### config.mk
export PLATFORM = asap7
export DESIGN_NAME = bcd_xs3_seq_ctrl
export DESIGN_NICKNAME = d
export VERILOG_FILES = /design/src/rtl/bcd_xs3_pkg.sv /design/src/rtl/bcd_xs3_digit.sv /design/src/rtl/bcd_xs3_seq_ctrl.sv
export SDC_FILE = /design/constraint.sdc
export NUM_CORES = 1
export LEC_CHECK = 0
export CAP_MARGIN = 20
export CORE_MARGIN = 0.75
export CORE_UTILIZATION = 35
export CORNER = BC
export CTS_BUF_LIST = BUFx4_ASAP7_75t_R BUFx8_ASAP7_75t_R
export CTS_CLUSTER_DIAMETER = 30
export DETAILED_ROUTE_END_ITERATION = 8
export DONT_BUFFER_PORTS = 1
export REMOVE_ABC_BUFFERS = 1
export SLEW_MARGIN = 30
export SYNTH_ARGS = -nofsm -noshare
export SYNTH_HDL_FRONTEND = slang
export SYNTH_SLANG_ARGS = --single-unit
export TNS_END_PERCENT = 1
### constraint.sdc
# times in ps, capacitances in fF
create_clock -name clk -period 194 [get_ports clk]
set_clock_uncertainty 20 [all_clocks]
set_input_delay 29.1 -clock clk [delete_from_list [all_inputs] [get_ports clk]]
set_output_delay 29.1 -clock clk [all_outputs]
set_load 0.5 [all_outputs]
### src/rtl/bcd_xs3_pkg.sv
// Shared types and constants for the sequential BCD to excess-3 converter.
package bcd_xs3_pkg;
  localparam int DIGIT_W = 4;
  localparam logic [DIGIT_W-1:0] XS3_BIAS = 4'd3;
  localparam logic [DIGIT_W-1:0] BCD_MAX = 4'd9;

  typedef enum logic [1:0] {
    IDLE = 2'd0,
    CONV = 2'd1,
    DONE = 2'd2
  } state_t;
endpackage

### src/rtl/bcd_xs3_digit.sv
// Single-digit BCD to excess-3 converter; codes above 9 wrap mod 16 and are flagged.
module bcd_xs3_digit
  import bcd_xs3_pkg::*;
(
  input  logic [DIGIT_W-1:0] d,
  output logic [DIGIT_W-1:0] x,
  output logic               invalid
);
  assign x       = d + XS3_BIAS;
  assign invalid = (d > BCD_MAX);
endmodule

### src/rtl/bcd_xs3_seq_ctrl.sv
// Word-level BCD to excess-3 sequencer: one shared digit converter, one digit per clock, LSD first.
module bcd_xs3_seq_ctrl
  import bcd_xs3_pkg::*;
#(
  parameter int DIGITS = 4
) (
  input  logic                      clk,
  input  logic                      rst_n,
  input  logic                      in_valid,
  output logic                      in_ready,
  input  logic [DIGIT_W*DIGITS-1:0] in_bcd,
  output logic                      out_valid,
  input  logic                      out_ready,
  output logic [DIGIT_W*DIGITS-1:0] out_xs3,
  output logic [DIGITS-1:0]         out_err_mask,
  output logic                      busy
);
  localparam int IDX_W = (DIGITS > 1) ? $clog2(DIGITS) : 1;
  localparam logic [IDX_W-1:0] IDX_LAST = IDX_W'(DIGITS - 1);

  state_t                      state_q, state_d;
  logic [IDX_W-1:0]            idx_q;
  logic [DIGIT_W*DIGITS-1:0]   src_q;
  logic [DIGIT_W*DIGITS-1:0]   res_q;
  logic [DIGITS-1:0]           err_q;
  logic [DIGIT_W-1:0]          digit_d;
  logic [DIGIT_W-1:0]          digit_x;
  logic                        digit_inv;
  logic                        accept;

  assign accept = (state_q == IDLE) && in_valid;

  always_comb begin
    digit_d = '0;
    for (int i = 0; i < DIGITS; i++) begin
      if (idx_q == IDX_W'(i)) digit_d = src_q[i*DIGIT_W +: DIGIT_W];
    end
  end

  bcd_xs3_digit u_digit (
    .d       (digit_d),
    .x       (digit_x),
    .invalid (digit_inv)
  );

  always_ff @(posedge clk or negedge rst_n) begin
    if (!rst_n) state_q <= IDLE;
    else        state_q <= state_d;
  end

  // Handshake outputs decode from state only, so no input-to-output path exists.
  always_comb begin
    state_d   = state_q;
    in_ready  = 1'b0;
    out_valid = 1'b0;
    busy      = 1'b1;
    unique case (state_q)
      IDLE: begin
        in_ready = 1'b1;
        busy     = 1'b0;
        if (in_valid) state_d = CONV;
      end
      CONV: begin
        if (idx_q == IDX_LAST) state_d = DONE;
      end
      DONE: begin
        out_valid = 1'b1;
        if (out_ready) state_d = IDLE;
      end
      default: state_d = IDLE;
    endcase
  end

  always_ff @(posedge clk or negedge rst_n) begin
    if (!rst_n) begin
      idx_q <= '0;
      src_q <= '0;
      res_q <= '0;
      err_q <= '0;
    end else if (accept) begin
      src_q <= in_bcd;
      res_q <= '0;
      err_q <= '0;
      idx_q <= '0;
    end else if (state_q == CONV) begin
      for (int i = 0; i < DIGITS; i++) begin
        if (idx_q == IDX_W'(i)) begin
          res_q[i*DIGIT_W +: DIGIT_W] <= digit_x;
          err_q[i]                    <= digit_inv;
        end
      end
      if (idx_q != IDX_LAST) idx_q <= idx_q + IDX_W'(1);
    end
  end

  assign out_xs3      = res_q;
  assign out_err_mask = err_q;
endmodule

[Word level (Yosys, flattened, before mapping)]
Index checks and enable logic that the tools add are counted.
Cells by class
  eq/ne operators: 9
  reduce and logical (&&, ||, !) cells: 15
  mux-type cells: 26
  $lt $le $gt $ge: 1
  add/subtract/negate cells: 2
Operator list (number)
  $mux 4: 10
  $mux 16: 2
  $mux 2: 6
  $reduce_bool 2->1: 6
  $reduce_and 2->1: 5
  $ne 2x2->1 const B: 4
  $mux 1: 7
  $eq 2x2->1 const B: 3
  $pmux 2 s3: 1
  $add 4x2->4 const B: 1
  $eq 2x1->1 const B: 2
  $gt 4x4->1 const B: 1
  $logic_not 2->1: 2
  $reduce_and 3->1: 1
  $add 2x1->2 const B: 1
  $logic_and 1x1->1: 1
Word-level totals
  bits in registers: 40
  output and inout bits: 23
  input bits: 20

[Longest topological paths before layout]
Gate-level depths: netlist of the first run.
  word-level depth: 9
  gate-level depth with buffers: 7

[By module]
From an unflattened synthesis of the first run, not the netlist that was laid out.
Unflattened totals
  cells, all modules: 208
  area total of the unflattened synthesis: 31.099 µm²
By module, submodules not included
  bcd_xs3_seq_ctrl: instances 1, area each 30.268 µm², cells each 201
  bcd_xs3_digit: instances 1, area each 0.831 µm², cells each 7

[Least setup slack after synthesis of the first run]
OpenSTA, ideal clock, no wires.
  kind: register to register
  start: reg idx_q[0]
  end: reg res_q[11] (netlist: out_xs3[11])
  data arrival time: 163.2 ps
  buffers on the path: 1
  cell stages (with the launch flop): 8
  clock period less this slack: 198.4 ps
  required time: 158.8 ps
  path slack: -4.4 ps
  cells stage by stage: DFFASRHQNx1 BUFx6f NAND2x1 OA211x2 NOR2x1 AO21x2 XNOR2x1 AOI21x1
Between the ends
  longest elaborated chain between the ends: 9
Ends and longest elaborated chain
  start: declaration: RTL line bcd_xs3_seq_ctrl.sv:22  | logic [IDX_W-1:0] idx_q;
  start signal: assignment: RTL line bcd_xs3_seq_ctrl.sv:92  | if (idx_q != IDX_LAST) idx_q <= idx_q + IDX_W'(1);
  $logic_not 2->1: RTL line bcd_xs3_seq_ctrl.sv:36  | if (idx_q == IDX_W'(i)) digit_d = src_q[i*DIGIT_W +: DIGIT_W];
  $mux 4 (4 in a row): RTL line bcd_xs3_seq_ctrl.sv:36
  $add 4x2->4: RTL line bcd_xs3_digit.sv:9  | assign x = d + XS3_BIAS;
  $mux 4: RTL line bcd_xs3_seq_ctrl.sv:87  | if (idx_q == IDX_W'(i)) begin
  $mux 16: RTL line bcd_xs3_seq_ctrl.sv:85  | end else if (state_q == CONV) begin
  $mux 16: RTL line bcd_xs3_seq_ctrl.sv:80  | end else if (accept) begin
  end signal: indexed assignment: RTL line bcd_xs3_seq_ctrl.sv:88  | res_q[i*DIGIT_W +: DIGIT_W] <= digit_x;
  end: declaration: RTL line bcd_xs3_seq_ctrl.sv:24  | logic [DIGIT_W*DIGITS-1:0] res_q;
Several ways; a longest one is shown, not always the timed one. The select of a mux whose other input is x is not followed.
A chain may end at the register's enable or synchronous reset.

[Final worst setup path of the first run]
  start: reg idx_q[0]
  end: reg res_q[15] (netlist: out_xs3[15])
Same word-level chain as after synthesis.

==> results.md, run 1 <==
- The run finished, with violations left.
- The final reports fail on negative setup slack.
- The arrival time at the worst endpoint is 210 ps.
- The worst endpoint required time is 202 ps.
- Setup repair after global routing could not meet its margin everywhere.
- The total count of max-transition violations in the final report is 0.
- Synthesis instantiated 24 different standard cells from the library.
- Setup violations remaining at the end of the flow were counted as 17.
- The final RePlAce weighted congestion is 0.542.
- The aggregate global-route resource usage is 6.33%.
- The maximum buffer depth of the clock tree is 2.
- The total area inside the core boundary comes to 81.3 µm².
- The count of mapped cells out of synthesis is 204.
- The setup slack after layout is -8.24 ps.
- Dividing total power by cell area gives a power density of 49900 nW/µm².
- The ratio of cells with drive above 1 in the final layout is 37.1%.
- Clock latency on the worst-skew pair, taken at its later pin, is roughly 41 ps.
- The final critical path time including I/O delays and setup is 202 ps.
- The placed cell count is 318.
- In the routed design, unresolved DRC markers number 0.
- In this run the core area contains 33 standard-cell rows.
- The cell with the most instances after synthesis is DFFASRHQNx1_ASAP7_75t_R.
- The global-route wire length before repair is 910 µm.
- The sum of overflow across all layers after global routing is 0.
- At the pin with the least slew margin, the transition time is around 130 ps.
- The largest net degree at the start of global routing is between 40 and 50.
- The worst setup path is of the flop to flop kind.
- The total number of H-tree levels is 2.
- Ranked by total cell area, the synthesized netlist is headed by DFFASRHQNx1_ASAP7_75t_R 52%, AO21x1_ASAP7_75t_R 9.0%, INVx1_ASAP7_75t_R 5.1%, NAND2x1_ASAP7_75t_R 4.5%, OA211x2_ASAP7_75t_R 4.4%.
- After clock tree synthesis, the clock-pin slew on the worst setup and hold paths is 16 ps.
- The length of the first detailed-routing pass in iterations is 3.
- The number of antenna cells inserted is 0.
- The cell chosen for the clock root is BUFx4_ASAP7_75t_R.
- The die height is about 11 µm.
- The type of destination of the critical path is a flop.
- The via count of the first global-routing pass was 2035.
- The global routing M2 resource utilization is 14.1%.
- Sequential cells were found to cover 51.9% of the synthesized design area.
- The clock net sink count is 40.
- Headroom to the max-slew limit came out at 58.6%.
- The via-per-instance ratio is 5.45.
- The number of nets in the finished design is 330.
- The routed wire length per instance is 1.45 µm.
- The synthesized design spends more area on one cell type than any other, namely DFFASRHQNx1_ASAP7_75t_R.
- The starting utilization of the core area is 35.9%.
- The share of Yosys cell area claimed by the top area cell type is roughly 52%.
- The fraction of synthesis flops using an asynchronous set or reset pin is 100%.
- The launching element type of the critical path is a flop.
- Dividing the final minimum period by the clock period gives 104%.
- The fraction of M3 tracks used by global routing is 13.3%.
- The worst register-to-register path has a depth of 7.
- In this run the worst path has a maximum fanout of 15.
- The hold violation total from the final report is 0.
- For this run, global-route usage on M4 was measured as between 1.5 and 2%.
- From synthesis to final layout, the design area changed by 32.2%.
- The number of buffers inserted to repair setup after CTS is 0.
- For this run, the number of Yosys warnings is 1.
- Measured along the x axis, the die boundary spans 10.6 µm.
- The total power is 1.93 mW.
- The peak supply drop is ~11 mV.
- The flop and latch count out of synthesis is 40.
- The leakage dissipation is 18.2 nW.
- The number of nets with antenna violations after detailed routing is 0.
- The most used flip-flop cell after synthesis is DFFASRHQNx1_ASAP7_75t_R.
- 43 I/O pins were placed.
- The achievable clock frequency is 4.94 GHz.
- The CTS tree is done.
- Excluding fillers, the count of instances in the completed layout stands at roughly 380.
- Ranked by instance count, the synthesized netlist is headed by 40 x DFFASRHQNx1_ASAP7_75t_R, 34 x INVx1_ASAP7_75t_R, 30 x AO21x1_ASAP7_75t_R.
- The area enclosed by the die boundary is 113 µm².
- The max-cap check violation count is 0.
- The post-DP HPWL is roughly 390 µm.
- The layer flagged by global routing as most heavily used is M2.
- The final layout contains routed wiring with a total length of 547 µm.
- The TritonCTS buffer count is 5.
- The number of buffers added on ports is 0.
- The post-synthesis instance area is 29.2 µm².
- Each instance of the synthesized netlist takes up on average 0.143 µm².
- The total number of vias is between 2000 and 2500.
- The worst hold path belongs to the class input port to asynchronous set/reset pin.
- The number of DRC markers in iteration 0 is 43.
- The placement-stage worst setup slack is -7.81 ps.
-- layout make-up --
class,count,area (µm²)
Timing Repair Buffer,71,5.76
Fill cell,442,42.7
Sequential cell,40,15.2
Tap cell,66,1.92
Clock inverter,1,0.0583
Tie cell,40,1.75
Clock buffer,6,0.612
Inverter,34,1.52
Multi-Input combinational cell,118,11.8
-- what timing repair did --
action	4_1_cts	5_1_grt
resized for setup	4	4
hold buffers	51	0
pin swaps	3	4
setup endpoints to repair	18	21
endpoints found under the hold margin	60	0
-- path summary, 6_finish.rpt --
check	from	end	slack (ps)
worst min register to register	out_xs3[13]	out_xs3[13]	18
max in group asynchronous	rst_n	src_q[11]	126
worst min-delay path	rst_n	out_xs3[12]	0.4
min in group clk	in_bcd[5]	src_q[5]	2
worst max-delay path	idx_q[0]	out_xs3[15]	-8
worst max register to register	idx_q[0]	out_xs3[15]	-8
-- through the flow --
step                instance area (µm²)  hold slack [ps]  utilization (%)  setup TNS, ps
global placement                   33.9            -7.06             41.7          -45.4
global route                       38.6             1.58             47.5           -148
detailed placement                 33.9            -7.06             41.7          -61.7
CTS                                38.4             1.69             47.3          -68.0
finish                             38.6            0.352             47.5          -71.1
floorplan                          30.0            -7.80                -          -1069
-- cell usage in the layout (no fill, tap or decap), drive strengths merged, types with 3 or more instances in the layout --
master / count
AND2: 10
AND3: 5
AO21: 31
AOI21: 4
BUF: 77
DFFASRHQN: 40
INV: 35
NAND2: 15
NOR2: 14
OA211: 11
OAI21: 5
OAI22: 4
OR2: 3
OR3: 9
TIEHI: 40
-- layer usage --
layer  share of wire [%]  vias up  wire length [µm]
M1                     -      823                 -
M2                    41     1122               225
M3                    50       82               272
M4                   6.4       22                35
M5                   2.4        0                13
M6                     0        0                 0
M7                     0        -                 0
-- power by group --
group | switching [mW] | leakage, nW | internal, mW
Clock | 0.0952 | 0.489 | 0.0757
Sequential | 0.0862 | 4.46 | 0.490
Combinational | 0.582 | 13.3 | 0.597
-- flip-flops by register name, summed over array words and instances, names as in the netlist --
| name | cells |
|---|---|
| out_xs3 | 16 |
| src_q | 16 |
| out_err_mask | 4 |
| idx_q | 2 |
| state_q | 2 |
-- logic make-up after synthesis --
group,share of synthesized area [%]
compound gates,20.0
simple gates,17.9
flops,51.9
other cells,0.150
buf+inv,8.24
xor+xnor,1.75
-- critical path, stage by stage (launching register included) --
cell and delay, ps:
DFFASRHQNx1_ASAP7_75t_R 46, BUFx6f_ASAP7_75t_R 21, NAND2x1_ASAP7_75t_R 8, OA211x2_ASAP7_75t_R 23, NOR2x2_ASAP7_75t_R 12, AO21x2_ASAP7_75t_R 20, XNOR2x1_ASAP7_75t_R 23, AOI21x1_ASAP7_75t_R 12
Power figures use the tool's default switching activity.
==> inputs of run 2 (changes only) <==
--- a/config.mk
+++ b/config.mk
@@ -7,12 +7,13 @@
 export LEC_CHECK = 0
 export CAP_MARGIN = 20
 export CORE_MARGIN = 0.75
-export CORE_UTILIZATION = 35
+export CORE_UTILIZATION = 58
 export CORNER = BC
 export CTS_BUF_LIST = BUFx4_ASAP7_75t_R BUFx8_ASAP7_75t_R
 export CTS_CLUSTER_DIAMETER = 30
 export DETAILED_ROUTE_END_ITERATION = 8
 export DONT_BUFFER_PORTS = 1
+export PLACE_DENSITY = 0.79
 export REMOVE_ABC_BUFFERS = 1
 export SLEW_MARGIN = 30
 export SYNTH_ARGS = -nofsm -noshare
==> run 2 against run 1 <==
The run ends with negative hold slack, negative setup slack unresolved. Utilization grew 29 points. Worst hold slack lost 2.3 ps. Final cell count shrank 3.5%. Setup slack gained 0.43 ps. Routed wire length shrank 0.37%. Fmax grew 0.21%. Clock-buffer cell count is the same. Critical path depth is the same. Final area shrank 1.4%. Clock power grew 6%. Critical endpoint is now out_xs3[11]. Largest power group unchanged. Highest routed layer unchanged.
==> results.md, run 2 (synthesis gave the netlist of run 1 again) <==
- The peak supply drop is approximately 13 mV.
- The portion of the clock cycle consumed by the worst path in the final layout is 104%.
- The count of non-filler cells in the finished layout is 363.
- At the later pin of the worst-skew pair, clock insertion delay measures 43 ps.
- The worst max-slew margin expressed relative to the limit is approximately 61%.
- The most frequent standard cell in the layout excluding fill and tap cells is BUFx2_ASAP7_75t_R.
- The via-per-instance ratio is between 5 and 6.
- The maximum fanout encountered on the critical timing path is 17.
- The worst register-to-register path has a depth of 7.
- The critical path start-end classification is flop to flop.
- The CTS tree is done.
- The actual transition at the worst max-transition pin is 125 ps.
- The routed wire length per instance is 1.50 µm.
- The area inside the core boundary is 49.7 µm².
- The net count of the finished layout is 330.
- In this run the register-to-register setup slack is -8 ps.
- The boundary pin count is between 40 and 50.
- Across all setup checks in the final design, the least slack found is -7.81 ps.
- The tool flagged a number of max-cap violations equal to 0.
- The clock-pin slew of the registers on the worst-case setup and hold paths is 19 ps.
- The setup-violating endpoint count in the final report is 16.
- The flow ran to the end, but the final reports show violations.
- The detail route stage leaves a number of antenna-violating nets equal to 0.
- The endpoint identified for the worst register-to-register timing path is out_xs3[11].
- In this run, the number of DRC markers left after iteration 0 of detailed routing was 18.
- The hold violation total from the final report is 1.
- The critical path startpoint is idx_q[0].
- The total count of max-transition violations in the final report is 0.
- Setup repair after global routing could not meet its margin everywhere.
- The sum of routed wire length over all layers is 545 µm.
- Summed over all layers, the global routing overflow is 0.
- The post-DP HPWL is 371 µm.
- The leakage dissipation is approximately 18 nW.
- The checks that failed: negative hold slack, negative setup slack.
- The final core utilization is 76.7%.
- Counting the buffers created by CTS gives 5.
- The total number of vias is 2143.
- STA classifies the critical path startpoint as a flop.
- The startpoint of the worst-slack reg-to-reg timing path is idx_q[0].
- The congestion estimate from routability-driven global placement came to 0.520.
- The first TritonRoute pass finished after 3 iterations.
- CTS saw 40 sinks.
- The number of antenna cells inserted is 0.
- The die covers 73.9 µm².
- At the worst endpoint, the required time is 202 ps.
- The worst setup path is captured at a flop.
- The die height is 8.59 µm.
- The signal on the critical path passes through BUFx6f -> NAND2x1 -> OA211x2 -> NOR2x2 -> AO21x2 -> XNOR2x1 -> AOI21x1.
- In this run the power density over the cells is between 40000 and 50000 nW/µm².
- The slowest stage of the critical path is the DFFASRHQNx1_ASAP7_75t_R cell.
- The worst hold path belongs to the class input port to asynchronous set/reset pin.
- In this run the cell area measured after placement is 33.3 µm².
- In the layout the commonest cells are 52 x BUFx2_ASAP7_75t_R, 40 x DFFASRHQNx1_ASAP7_75t_R, 40 x TIEHIx1_ASAP7_75t_R.
- The total negative setup slack is -73.6 ps.
- For the worst setup path, the data arrival time is 210 ps.
- Hold timing on the final database bottoms out at a slack of -1.95 ps.
- The starting utilization of the core area is 58.8%.
- The post-synthesis to final-layout area growth is 30.4%.
- The achievable clock frequency is 4.96 GHz.
- The largest single stage delay on the critical path is between 40 and 50 ps.
- The number of buffers added on ports is 0.
- The initialized floorplan defines 26 standard-cell rows.
- The largest net degree at the start of global routing is 41.
- The via count of the first global-routing pass was 2000.
- Summing all multi-input logic gate instances after layout gives 11.7 µm².
- The width of the die is 8.59 µm.
- The clock passes through at most 2 buffers.
- CTS built an H-tree with a depth of 2.
- Across every metal layer, demand over resource in global routing totals 9.69%.
- The first global-routing pass estimated 911 µm of wire.
- In the routed design, unresolved DRC markers number 0.
- After filler insertion, the fill cell instance count of the layout stands at 232.
- The placed cell count is 302.
- The most critical setup path has its endpoint at out_xs3[11].
- Counting I/O delays and the setup requirement, the final critical path takes around 200 ps.
- The storage element area is 15.2 µm².
- The tree is rooted in a BUFx4_ASAP7_75t_R.
- The ratio of cells with drive above 1 in the final layout is about 37%.
- The final instance area is 38.1 µm².
run 2: changes by cell type in the layout (fill, tap and decap cells not counted):
| cell | previous run | this run |
|---|---|---|
| BUFx2_ASAP7_75t_R | 51 | 52 |
| INVx1_ASAP7_75t_R | 32 | 31 |
| AND3x1_ASAP7_75t_R | 4 | 5 |
| AND3x4_ASAP7_75t_R | 1 | 0 |
| OR3x2_ASAP7_75t_R | 3 | 2 |
| INVx3_ASAP7_75t_R | 0 | 1 |
| INVx2_ASAP7_75t_R | 3 | 4 |
| BUFx6f_ASAP7_75t_R | 5 | 4 |
| OR3x1_ASAP7_75t_R | 6 | 7 |
run 2: timing repair:
action | 4_1_cts | 5_1_grt
gates cloned | 0 | 0
pin swaps | 1 | 4
endpoints found under the setup margin | 15 | 19
resized for setup | 5 | 2
hold endpoints to repair | 60 | 0
hold buffers | 52 | 0
setup buffers | 0 | 1
run 2: critical path: cells and delay by family, from the launching register on:
family                    cells  cell delay [ps]
AOI/OAI and AO/OA             3               56
xor gates and xnor gates      1               23
buffers and inverters         1               21
DFF                           1               44
and+or+nand+nor               2               21
run 2: through the flow:
stage	worst slack [ps]	power, mW
after floorplan	-43.4	1.41
after global placement	-3.19	1.62
after detailed placement	-5.14	1.64
after CTS	-6.30	1.87
after global routing	-10.7	1.94
final	-7.81	1.88
run 2: routing by layer:
| metal | track usage [%] | vias to the layer above | routed length, µm |
|---|---|---|---|
| M7 | 0 | - | 0 |
| M2 | 20.3 | 1176 | 193 |
| M1 | - | 823 | - |
| M4 | 3.73 | 24 | 50 |
| M3 | 19.9 | 120 | 282 |
| M5 | 3.29 | 0 | 18 |
| M6 | 0 | 0 | 0 |
run 2: where the power goes:
group	internal (mW)	total [mW]	switching, mW
clock	0.0784	0.182	0.103
combinational	0.546	1.11	0.568
sequential	0.489	0.581	0.0922
total	1.11	1.88	0.764
run 2: how the worst min path moves through the flow:
stage	end	start	slack [ps]
after floorplan	idx_q[0]	rst_n	-8
after global placement	out_xs3[4]	rst_n	-7
after detailed placement	out_xs3[0]	rst_n	-7
after CTS	out_err_mask[3]	in_valid	0.3
after global routing	out_err_mask[3]	in_valid	0.3
final	out_xs3[4]	rst_n	-2
run 2: area by class of cell:
cell class | count | area share (%)
well taps | 52 | 3.98
clock buffers | 6 | 1.61
flip-flops and latches | 40 | 39.8
multi-input cells | 118 | 30.7
clock inverters | 2 | 0.345
repair buffers | 71 | 14.9
inverters | 34 | 4.02
tie cells | 40 | 4.60
==> inputs of run 3 (changes only) <==
--- a/config.mk
+++ b/config.mk
@@ -13,8 +13,9 @@
 export CTS_CLUSTER_DIAMETER = 30
 export DETAILED_ROUTE_END_ITERATION = 8
 export DONT_BUFFER_PORTS = 1
-export PLACE_DENSITY = 0.79
+export PLACE_DENSITY_LB_ADDON = 0.08
 export REMOVE_ABC_BUFFERS = 1
+export SKIP_LAST_GASP = 1
 export SLEW_MARGIN = 30
 export SYNTH_ARGS = -nofsm -noshare
 export SYNTH_HDL_FRONTEND = slang
==> run 3 against run 2 <==
The flow finishes with violations (negative setup slack). Clock-buffer cell count fell by 1. Worst hold slack better by 3.6 ps. Critical path depth unchanged. Global-route usage is 0.24 points lower. Register-to-register slack worse by 3 ps. Largest cell class unchanged. Fmax shrank 1.2%.
==> results.md, run 3 (synthesis gave the netlist of run 1 again) <==
- The area inside the core boundary is 49.7 µm².
- The cell type of the slowest stage on the worst timing path is DFFASRHQNx1_ASAP7_75t_R.
- The length of the first detailed-routing pass in iterations is 4.
- The number of buffers added on ports is 0.
- The actual transition at the worst max-transition pin is 125 ps.
- In this run, the number of DRC markers left after iteration 0 of detailed routing was 69.
- The maximum fanout encountered on the critical timing path is 15.
- STA classifies the critical path startpoint as a flop.
- In this run the deepest clock path goes through 2 buffers.
- Routability-driven placement finished with a final weighted congestion of 0.554.
- The worst setup path is captured at a flop.
- Timing analysis after detailed placement gives a worst setup slack of -7.91 ps.
- The first global-routing pass estimated 923 µm of wire.
- The clock-pin slew of the registers on the worst-case setup and hold paths is ~19 ps.
- The sum of overflow across all layers after global routing is 0.
- After layout, the worst setup slack is -10.3 ps.
- The number of buffers inserted to repair setup after CTS is 0.
- The combined area of the multi-input logic cells is approximately 12 µm².
- Traced cell by cell, the critical path runs through BUFx6f -> NAND2x1 -> OA211x2 -> NOR2x2 -> AO21x2 -> XNOR2x1 -> AOI21x1.
- The total net switching power is 0.780 mW.
- The total count of max-transition violations in the final report is 0.
- The part of the total power dissipated in sequential elements is 30.7%.
- The number of nets in the finished design is 330.
- The number of buffers and inverters on the critical path is 1.
- The power density over the cells is approximately 50000 nW/µm².
- The worst min-delay path category is input port to flop.
- TritonCTS built the clock tree.
- Adding up every negative setup slack in the final design gives -116 ps.
- The switching portion of total power is 40.9%.
- In the layout the commonest cells are 52 x BUFx2_ASAP7_75t_R, 40 x DFFASRHQNx1_ASAP7_75t_R, 40 x TIEHIx1_ASAP7_75t_R.
- The starting utilization of the core area is 58.8%.
- The via count of the first global-routing pass was 2127.
- Across the whole layout, storage elements account for 15.2 µm².
- The worst max-slew margin expressed relative to the limit is 61.1%.
- The DRC violations left is 0.
- The final reports fail on negative setup slack.
- Cells fill 76.2% of the core in the end.
- The leakage dissipation is 17.7 nW.
- The tightest hold margin is 1.61 ps.
- Global routing consumed, over all layers together, 9.45% of the routing resources.
- The final critical path time including I/O delays and setup is 204 ps.
- The area growth from synthesis to layout is 29.7%.
- The filler cell count in the final layout is roughly 250.
- The worst setup path is of the flop to flop kind.
- Cells with a size suffix above 1 make up a little over a third of the layout.
- Excluding fillers, the count of instances in the completed layout stands at 363.
- The sum of routed wire length over all layers is 533 µm.
- The routed wire length per instance is 1.47 µm.
- The tree is rooted in a BUFx4_ASAP7_75t_R.
- In this run, placement finished with an instance count of 303.
- The latest clock arrival within the worst-skew pair is about 42 ps.
- The boundary pin count is 43.
- The repair_antennas step left the layout with diodes totalling 0.
- The count of nets left with antenna violations once routing finished came out at 0.
- The hold violation total from the final report is 0.
- The largest single stage delay on the critical path is 47 ps.
- Leaving out fill and tap cells, the most frequent cell in the layout is BUFx2_ASAP7_75t_R.
- At the worst endpoint, the required time is between 200 and 250 ps.
- Dividing the final minimum period by the clock period gives 105%.
- The internal power of the cells totals approximately 1.1 mW.
- Setup violations remaining at the end of the flow were counted as 19.
- Setup repair after global routing could not meet its margin everywhere.
- The tool flagged a number of max-cap violations equal to 0.
- The largest net degree at the start of global routing is 41.
- The floorplan step defined a die boundary enclosing 73.9 µm².
- The die height is 8.59 µm.
- The site row count is 26.
- Counting the buffers created by CTS gives 5.
- The total number of H-tree levels is 2.
- The worst-case IR drop observed on VDD is 14.7 mV.
- The via-per-instance ratio is 5.70.
- The total number of vias is 2069.
- Of the total power, combinational logic draws about 60%.
- Detailed placement ended at an HPWL of 379 µm.
- Static timing analysis puts the maximum clock frequency at 4.89 GHz.
- CTS saw 40 sinks.
- The arrival time at the worst endpoint is 212 ps.
- The setup check on the worst reg-to-reg path leaves a slack of -10 ps.
- The run finished, with violations left.
- The width of the die is between 8 and 9 µm.
- Grouping stages by cell kind, the critical path spends the most delay in compound AO/OA/AOI/OAI gates.
- The share of total power dissipated in the clock network is 9.3%.
[run 3: metal layers]
layer	vias to the layer above	wire length, µm	global-route usage, %	part of all wire, %
M1	824	-	-	-
M2	1105	185	18.8	35
M3	114	292	21.4	55
M4	26	39	2.75	7.3
M5	0	16	2.54	3.0
M6	0	0	0	0
M7	-	0	0	0
[run 3: worst min-delay path: stages]
cell and delay [ps]:
NAND2x1_ASAP7_75t_R 18, NAND2x1_ASAP7_75t_R 21, OAI22x1_ASAP7_75t_R 7
[run 3: layout make-up]
cell class	instances	share of cell area [%]
Sequential cell	40	40.0
Clock buffer	5	1.35
Tap cell	52	4.00
Multi-Input combinational cell	118	30.6
Inverter	34	3.93
Clock inverter	3	0.578
Timing Repair Buffer	71	14.9
Tie cell	40	4.62
[run 3: through the flow]
stage	power (mW)	area [µm²]
detailed placement	1.64	33.3
finish	1.91	37.9
floorplan	1.41	30.0
global route	1.98	37.9
global placement	1.63	33.3
CTS	1.91	37.9
[run 3: final timing paths]
check	from	end	cells after the start
min in group asynchronous	rst_n	out_xs3[10]	2
max reg2reg	idx_q[0]	out_xs3[15]	7
max	idx_q[0]	out_xs3[15]	7
min reg2reg	out_err_mask[1]	out_err_mask[1]	1
max in group asynchronous	rst_n	idx_q[0]	2
min	in_valid	out_err_mask[3]	3
[run 3: repair_timing]
action                     4_1_cts  5_1_grt
hold buffers                    52        0
setup endpoints to repair       18       24
hold endpoints to repair        60        0
gates resized for setup          1        0
[run 3: power groups by stage]
stage / registers [mW] / logic [mW] / clock network [mW]
6_report: 0.586 / 1.15 / 0.177
4_1_cts: 0.586 / 1.14 / 0.177
3_3_place_gp: 0.592 / 1.03 / 0
3_5_place_dp: 0.594 / 1.05 / 0
2_1_floorplan: 0.615 / 0.800 / 0
5_1_grt: 0.594 / 1.20 / 0.185
